**config.mk**
```make
export PLATFORM = ihp-sg13g2
export DESIGN_NAME = keccak_p400_perm
export DESIGN_NICKNAME = d
export VERILOG_FILES = /design/src/rtl/keccak_pkg.sv /design/src/rtl/keccak_round.sv /design/src/rtl/keccak_p400_perm.sv
export SDC_FILE = /design/constraint.sdc
export NUM_CORES = 2
export LEC_CHECK = 0
export BUFFER_PORTS_ARGS = -buffer_cell sg13g2_buf_2
export CORE_ASPECT_RATIO = 1.1
export CORE_MARGIN = 20
export CORE_UTILIZATION = 40
export CTS_CLUSTER_DIAMETER = 80
export DETAILED_ROUTE_END_ITERATION = 10
export PLACE_DENSITY = 0.63
export SYNTH_ARGS = -nofsm -noshare
export SYNTH_HDL_FRONTEND = slang
export SYNTH_SLANG_ARGS = --single-unit
export TNS_END_PERCENT = 1
```
**constraint.sdc**
```tcl
create_clock -name clk_i -period 1.7 [get_ports clk_i]
set_clock_uncertainty 0.05 [all_clocks]
set_input_delay 0.255 -clock clk_i [delete_from_list [all_inputs] [get_ports clk_i]]
set_output_delay 0.255 -clock clk_i [all_outputs]
set_load 0.01 [all_outputs]
```
**src/rtl/keccak_pkg.sv**
```systemverilog
// Shared Keccak-p[400] definitions: lane/plane/state types, round constants,
// rho offsets and flat <-> structured state conversion.
package keccak_pkg;

    localparam int N          = 16;
    localparam int STATE_SIZE = 25 * N;
    localparam int NUM_RC     = 20;

    // Packed so that state[y][x][z] sits at flat bit 16*(5y+x)+z.
    typedef logic [4:0][N-1:0] k_plane;
    typedef k_plane [4:0]      k_state;

    typedef enum logic [1:0] {
        IDLE,
        RUN,
        DONE
    } perm_fsm_e;

    // Low 16 bits of the 64-bit Keccak round constants RC[0..19].
    localparam logic [N-1:0] RC16 [NUM_RC] = '{
        16'h0001, 16'h8082, 16'h808A, 16'h8000, 16'h808B,
        16'h0001, 16'h8081, 16'h8009, 16'h008A, 16'h0088,
        16'h8009, 16'h000A, 16'h808B, 16'h008B, 16'h8089,
        16'h8003, 16'h8002, 16'h0080, 16'h800A, 16'h000A
    };

    // Indexed [y][x]; standard offsets already reduced mod 16.
    localparam int RHO_OFF [5][5] = '{
        '{ 0,  1, 14, 12, 11},
        '{ 4, 12,  6,  7,  4},
        '{ 3, 10, 11,  9,  7},
        '{ 9, 13, 15,  5,  8},
        '{ 2,  2, 13,  8, 14}
    };

    function automatic int NEG_MOD(input int a, input int m);
        return ((a % m) + m) % m;
    endfunction

    function automatic logic [N-1:0] rotl(input logic [N-1:0] v, input int r);
        logic [N-1:0] o;
        o = '0;
        for (int z = 0; z < N; z++) begin
            o[z] = v[NEG_MOD(z - r, N)];
        end
        return o;
    endfunction

    function automatic k_state to_keccak_state(input logic [STATE_SIZE-1:0] v);
        return k_state'(v);
    endfunction

    function automatic logic [STATE_SIZE-1:0] to_keccak_logic(input k_state s);
        return STATE_SIZE'(s);
    endfunction

endpackage

```
**src/rtl/keccak_round.sv**
```systemverilog
// One combinational Keccak-p[400] round (theta, rho, pi, chi, iota) for round index ir.
module keccak_round
    import keccak_pkg::*;
(
    input  k_state     state,
    input  logic [4:0] ir,
    output k_state     state_next
);

    k_plane       c;
    k_plane       d;
    k_state       theta;
    k_state       pi;
    k_state       chi;
    logic [N-1:0] rc;

    always_comb begin
        c     = '0;
        d     = '0;
        theta = '0;
        pi    = '0;
        chi   = '0;
        rc    = '0;

        for (int x = 0; x < 5; x++) begin
            c[x] = state[0][x] ^ state[1][x] ^ state[2][x] ^ state[3][x] ^ state[4][x];
        end
        for (int x = 0; x < 5; x++) begin
            d[x] = c[(x + 4) % 5] ^ rotl(c[(x + 1) % 5], 1);
        end
        for (int y = 0; y < 5; y++) begin
            for (int x = 0; x < 5; x++) begin
                theta[y][x] = state[y][x] ^ d[x];
            end
        end
        // rho and pi fused: lane (x,y) moves to (y, 2x+3y).
        for (int y = 0; y < 5; y++) begin
            for (int x = 0; x < 5; x++) begin
                pi[(2 * x + 3 * y) % 5][y] = rotl(theta[y][x], RHO_OFF[y][x]);
            end
        end
        for (int y = 0; y < 5; y++) begin
            for (int x = 0; x < 5; x++) begin
                chi[y][x] = pi[y][x] ^ (~pi[y][(x + 1) % 5] & pi[y][(x + 2) % 5]);
            end
        end
        // Indices past the last round select no constant.
        for (int i = 0; i < NUM_RC; i++) begin
            if (ir == 5'(i)) begin
                rc = RC16[i];
            end
        end

        state_next       = chi;
        state_next[0][0] = chi[0][0] ^ rc;
    end

endmodule

```
**src/rtl/keccak_p400_perm.sv**
```systemverilog
// Round-iterative Keccak-p[400, nr] core: applies the last nr rounds of
// Keccak-f[400], one round per clock, with a start/ready and valid/ack handshake.
module keccak_p400_perm
    import keccak_pkg::*;
#(
    parameter int MAX_ROUNDS = 20
) (
    input  logic                  clk_i,
    input  logic                  rst_ni,
    input  logic                  start_i,
    input  logic [4:0]            nr_i,
    input  logic [STATE_SIZE-1:0] state_i,
    output logic                  ready_o,
    output logic                  valid_o,
    output logic [STATE_SIZE-1:0] state_o,
    input  logic                  ack_i
);

    perm_fsm_e  fsm_reg, fsm_next;
    logic [4:0] ir_reg, ir_next;
    k_state     state_reg, state_next;
    k_state     round_out;
    logic [4:0] nr_clamped;

    assign nr_clamped = (nr_i > 5'(MAX_ROUNDS)) ? 5'(MAX_ROUNDS) : nr_i;

    keccak_round u_round (
        .state      (state_reg),
        .ir         (ir_reg),
        .state_next (round_out)
    );

    always_ff @(posedge clk_i or negedge rst_ni) begin
        if (!rst_ni) begin
            fsm_reg   <= IDLE;
            ir_reg    <= '0;
            state_reg <= '0;
        end else begin
            fsm_reg   <= fsm_next;
            ir_reg    <= ir_next;
            state_reg <= state_next;
        end
    end

    always_comb begin
        fsm_next   = fsm_reg;
        ir_next    = ir_reg;
        state_next = state_reg;

        unique case (fsm_reg)
            IDLE: begin
                if (start_i) begin
                    state_next = to_keccak_state(state_i);
                    // Running the tail of the schedule: start at round 20-nr.
                    ir_next    = 5'(MAX_ROUNDS) - nr_clamped;
                    fsm_next   = (nr_clamped == 5'd0) ? DONE : RUN;
                end
            end
            RUN: begin
                state_next = round_out;
                ir_next    = ir_reg + 5'd1;
                if (ir_reg == 5'(MAX_ROUNDS - 1)) begin
                    fsm_next = DONE;
                end
            end
            DONE: begin
                if (ack_i) begin
                    fsm_next = IDLE;
                end
            end
            default: begin
                fsm_next = IDLE;
            end
        endcase
    end

    assign ready_o = (fsm_reg == IDLE);
    assign valid_o = (fsm_reg == DONE);
    assign state_o = to_keccak_logic(state_reg);

endmodule

```
Word-level counts from Yosys, hierarchy flattened
Cells that the tools add are included.
{"block": "totals", "elab_cells": 216, "ff_bits": 407, "in_bits": 409, "out_inout_bits": 402}
{"block": "op_classes", "n_reduce_logical": 6, "magnitude_cmp": 1, "n_eq_ne": 24, "bitwise": 126, "n_mux": 30, "addsub": 2}
{"op": "$xor A16 B16 Y16", "count": 76}
{"op": "$pmux W400 S2", "count": 1}
{"op": "$and A16 B16 Y16", "count": 25}
{"op": "$mux W400", "count": 1}
{"op": "$not A16 Y16", "count": 25}
{"op": "$mux W16", "count": 19}
{"op": "$eq A5 B4 Y1 const B", "count": 8}
{"op": "$eq A5 B3 Y1 const B", "count": 4}
{"op": "$eq A5 B5 Y1 const B", "count": 4}
{"op": "$eq A5 B2 Y1 const B", "count": 2}
{"op": "$logic_not A5 Y1", "count": 2}
{"op": "$mux W5", "count": 2}
{"op": "$pmux W5 S2", "count": 1}
{"op": "$mux W2", "count": 4}
{"op": "$pmux W2 S3", "count": 1}
{"op": "$add A5 B1 Y5 const B", "count": 1}
{"op": "$eq A5 B1 Y1 const B", "count": 1}
{"op": "$gt A5 B5 Y1 const B", "count": 1}
{"op": "$sub A5 B5 Y5 const A", "count": 1}
{"op": "$ne A2 B2 Y1 const B", "count": 2}
{"op": "$reduce_and A3 Y1", "count": 1}
{"op": "$eq A2 B1 Y1 const B", "count": 1}
{"op": "$eq A2 B2 Y1 const B", "count": 1}
{"op": "$logic_not A2 Y1", "count": 1}
{"op": "4 further kinds", "count": 4}

Depth between registers and ports, before layout
{"block": "depth", "depth_word": 23, "ltp_mapped": 9, "depth_no_buf": 8}

Hierarchy
From an unflattened synthesis, not the netlist that was laid out.
{"block": "unflattened", "cells_unflattened": 3090, "hier_area_um2": 60482.8}
{"mod": "keccak_p400_perm", "n_inst": 1, "area_per_inst_um2": 38207.6, "cells_each": 1367, "seq_area_each_um2": 19938.4}
{"mod": "keccak_round", "n_inst": 1, "area_per_inst_um2": 22275.3, "cells_each": 1723, "seq_area_each_um2": 0.0}

Worst setup path after synthesis
No wires, ideal clock.
{"block": "synth_timing", "kind": "reg2reg", "from": "register state_reg, in the netlist state_o[16]", "to": "register state_reg, in the netlist state_o[1]", "setup_time_ns": 0.131, "path_stages_with_launch": 10, "period_less_slack_ns": 1.481, "slack_ns": 0.219, "arrival_ns": 1.300, "path_cell_list": "dfrbpq_1 xnor2_1 xnor2_1 xnor2_1 xor2_1 buf_8 xor2_1 xor2_1 xnor2_1 a22oi_1"}
{"block": "synth_via", "elab_chain_len": 9}
{"element": "from (decl)", "line_no": "keccak_p400_perm.sv:21", "source": "k_state state_reg, state_next;"}
{"element": "from (signal assigned)", "line_no": "keccak_p400_perm.sv:41", "source": "state_reg <= state_next;"}
{"element": "$xor A16 B16 Y16 (4 in series)", "line_no": "keccak_round.sv:26", "source": "c[x] = state[0][x] ^ state[1][x] ^ state[2][x] ^ state[3][x] ^ state[4][x];"}
{"element": "$xor A16 B16 Y16", "line_no": "keccak_round.sv:29", "source": "d[x] = c[(x + 4) % 5] ^ rotl(c[(x + 1) % 5], 1);"}
{"element": "$xor A16 B16 Y16", "line_no": "keccak_round.sv:33", "source": "theta[y][x] = state[y][x] ^ d[x];"}
{"element": "$xor A16 B16 Y16", "line_no": "keccak_round.sv:44", "source": "chi[y][x] = pi[y][x] ^ (~pi[y][(x + 1) % 5] & pi[y][(x + 2) % 5]);"}
{"element": "$xor A16 B16 Y16", "line_no": "keccak_round.sv:55", "source": "state_next[0][0] = chi[0][0] ^ rc;"}
{"element": "$pmux W400 S2", "line_no": "keccak_p400_perm.sv:50", "source": "unique case (fsm_reg)"}
Every way passes these cells.
A chain may end at the register's enable or synchronous reset.

Final worst setup path
{"block": "layout_timing", "from": "register state_reg, in the netlist state_o[26]", "to": "register state_reg, in the netlist state_o[328]"}
{"block": "layout_via", "elab_chain_len": 8}
{"element": "$xor A16 B16 Y16 (4 in series)", "line_no": "keccak_round.sv:26"}
{"element": "$xor A16 B16 Y16", "line_no": "keccak_round.sv:29"}
{"element": "$xor A16 B16 Y16", "line_no": "keccak_round.sv:33"}
{"element": "$xor A16 B16 Y16", "line_no": "keccak_round.sv:44"}
{"element": "$pmux W400 S2", "line_no": "keccak_p400_perm.sv:50"}
Every way passes these cells.

==> results.cfg <==
[global_route]
grtUsagemetal3_pct = 33.4
overflow = 0
grtUsagemetal2_pct = 46.1
grt.total_usage_pct = 21.8
grt_antenna_before_repair = 0
grt_max_degree = 9
grtUsagemetal4_pct = 7.94
busiest_layer = Metal2
grt_pass1_vias = 35900
grt_pass1_wl_mm = 381

[finish]
area_delta_synth_final_pct = 43.2
diodes = 0
fillers = 7731
nets = 6246
register_area_um2 = 20100
final_cell_area_um2 = 80100
largest_reg_flops = 400
multi_input_area_um2 = 33000
layout-drive-gt1-share_pct = 29.2
instances_no_fill = 5845

[clocking]
cts_root_buf = buf_16
worstSkewPairLatency_ns = 0.32
path_clk_slew_ns = 0.03
ctsLongestPathBuffers = 3
cts_inserted_buffers = 63
clock-sinks = 407
cts_tree = built
cts_max_level = 3

[drt]
route.vias.total = 39800
drt_wl_total_mm = 301
drt_first_pass_iters = 8
ant_nets = 0
drt_iter0_drc = 4951
routed_via_density = 6.82
drc = 0
wl_per_cell_um = 51.5

[worst_setup_path]
worst-path-buf-inv = 4
critPathSlowestCell = xor2_1
cp_top_family = XOR/XNOR gates
cp_max_fo = 3
reg2reg_depth = 11
crit_cells = 11
worstSetupPathType = reg2reg
slowest_delay_ns = 0.28
cp_data_arrival_time_ns = 2.39
worstSetupStartpointType = register
worstPathCellList = xnor2_1, buf_4, xnor2_1, xnor2_1, xor2_1, buf_2, buf_8, xor2_1, buf_2, xnor2_1, a22oi_1
crit_path_frequent_cell = xnor2_1
r2r_slack_ns = -0.64
endpoint_kind = register
cp.required_ns = 1.75

[timing]
maxSlewHeadroom_pct = 80.6
tightest_slew_ns = 0.486
fin_ws_ns = -0.641
timing.fmax_mhz = 427
hold_viol = 0
rsz0062_at_grt = true
fin_crit_sh_pct = 138
drv_fanout = 0
finalMaxSlewViolations = 0
final.min_clock_period_ns = 2.34
worst_hold_slack_ns = 0.0800
setup_violations = 400

[placement]
dp_cells = 5759
gp_congestion = 0.775
place_hpwl_mm = 268
port_buffers = 810
dp_slack_ns = -0.653
placed_area_um2 = 75700

[yosys]
synth_compound_area_share_pct = 14.9
yosysMostFrequentCell = xnor2_1
muxShareOfSynthArea_pct = 0
synth.avg_cell_area_um2 = 15.6
synth_area_leader_cell = dfrbpq_1
synthXorXnorAreaFrac_pct = 31.4
synthesis.nets = 3994
syn_area_um2 = 56000
ys_top_cells_by_count = 727 x xnor2_1, 482 x xor2_1, 446 x nand2_1
ys_seq_area_share_pct = 35.6
synth.area.top_cells = dfrbpq_1 36%, xnor2_1 19%, xor2_1 13%, a22oi_1 7.8%, o21ai_1 6.8%
yosysTopAreaCellShare_pct = 35.6
synth-seq-cells = 407
synth_ff_type = dfrbpq_1
synth_cell_type_count = 24
synth_comb_area_leader = XOR/XNOR gates
synthesis.instances = 3585
yosys.area_share.simple_pct = 12.1
yosysWarnings = 1

[floorplanning]
die_x_um = 397
num_rows = 103
die-area_um2 = 172000
pin_count = 811
taps = 0
start_util_pct = 40.4
dieHeight_um = 432
core-area_um2 = 139000

[status]
status = finished, violations left
violations = negative setup slack

[hold_path]
holdPathStages = 3
worstHoldPathType = in2reg

[run]
drv_cap = 0
per-stage QoR:
stage          TNS [ns]  util (%)
3_5_place_dp    -114.90      54.6
5_1_grt         -143.57      57.8
3_3_place_gp    -107.61      54.6
4_1_cts          -99.02      57.5
2_1_floorplan         0         -
6_report        -132.33      57.8
cells by family after synthesis:
kind of cell / count (synthesis)
xor+xnor: 1209
simple gates: 844
compound gates: 836
flops: 407
buf+inv: 289
worst reg2reg max path, stage by stage, from the launching register on:
cell	delay (ns)
dfrbpq_2	0.19
xnor2_1	0.10
buf_4	0.14
xnor2_1	0.21
xnor2_1	0.25
xor2_1	0.28
buf_2	0.16
buf_8	0.08
xor2_1	0.20
buf_2	0.15
xnor2_1	0.07
a22oi_1	0.26
final cells by class:
class	count	area share, %
repair buffers	2469	29.8
flip-flops and latches	407	25.1
clock inverters	3	0.0362
multi-input cells	2889	41.2
inverters	7	0.0475
clock buffers	70	3.83
what timing repair did:
item	in CTS	in global routing
hold buffers	0	0
setup buffers	9	4
hold endpoints to repair	0	0
pin swaps	171	68
setup endpoints to repair	400	400
resized for setup	254	93
placed cells by master (no fill, tap or decap), types with 2 or more instances in the layout:
cell      Yosys  final
inv_1         7      7
dfrbpq_1    407    312
buf_8        76    212
nand2_1     446    441
dfrbpq_2      0     95
inv_4         0      2
xnor2_1     727    727
buf_16        0     70
buf_2        15   1195
buf_1       186   1027
nor2_1       51     45
a22oi_1     404    404
nor2_2        0      6
nand3b_1      2      2
nor2b_1     300    216
or2_1         2      2
nand3_1       6      6
o21ai_1     418    418
nor2b_2       0     84
buf_4         5     35
nand2_2       0      5
nand2b_1     33     33
xor2_1      482    482
a21oi_1      12     12
path summary, 6_finish.rpt:
path                                  start           end
worst min register to register   fsm_reg[1]    fsm_reg[0]
worst max-delay path            state_o[26]  state_o[328]
worst max register to register  state_o[26]  state_o[328]
min in group asynchronous            rst_ni  state_o[173]
worst min-delay path                nr_i[0]     ir_reg[0]
max in group asynchronous            rst_ni  state_o[394]
layer usage:
| layer | routed length [um] | part of all wire [%] |
|---|---|---|
| Metal2 | 114000 | 38 |
| Metal3 | 125000 | 42 |
| Metal4 | 51800 | 17 |
| Metal5 | 9700 | 3.2 |
Power is left out: the tool's default activity adds up to more than one toggle a clock period on the data nets, which glitch-free logic cannot reach.
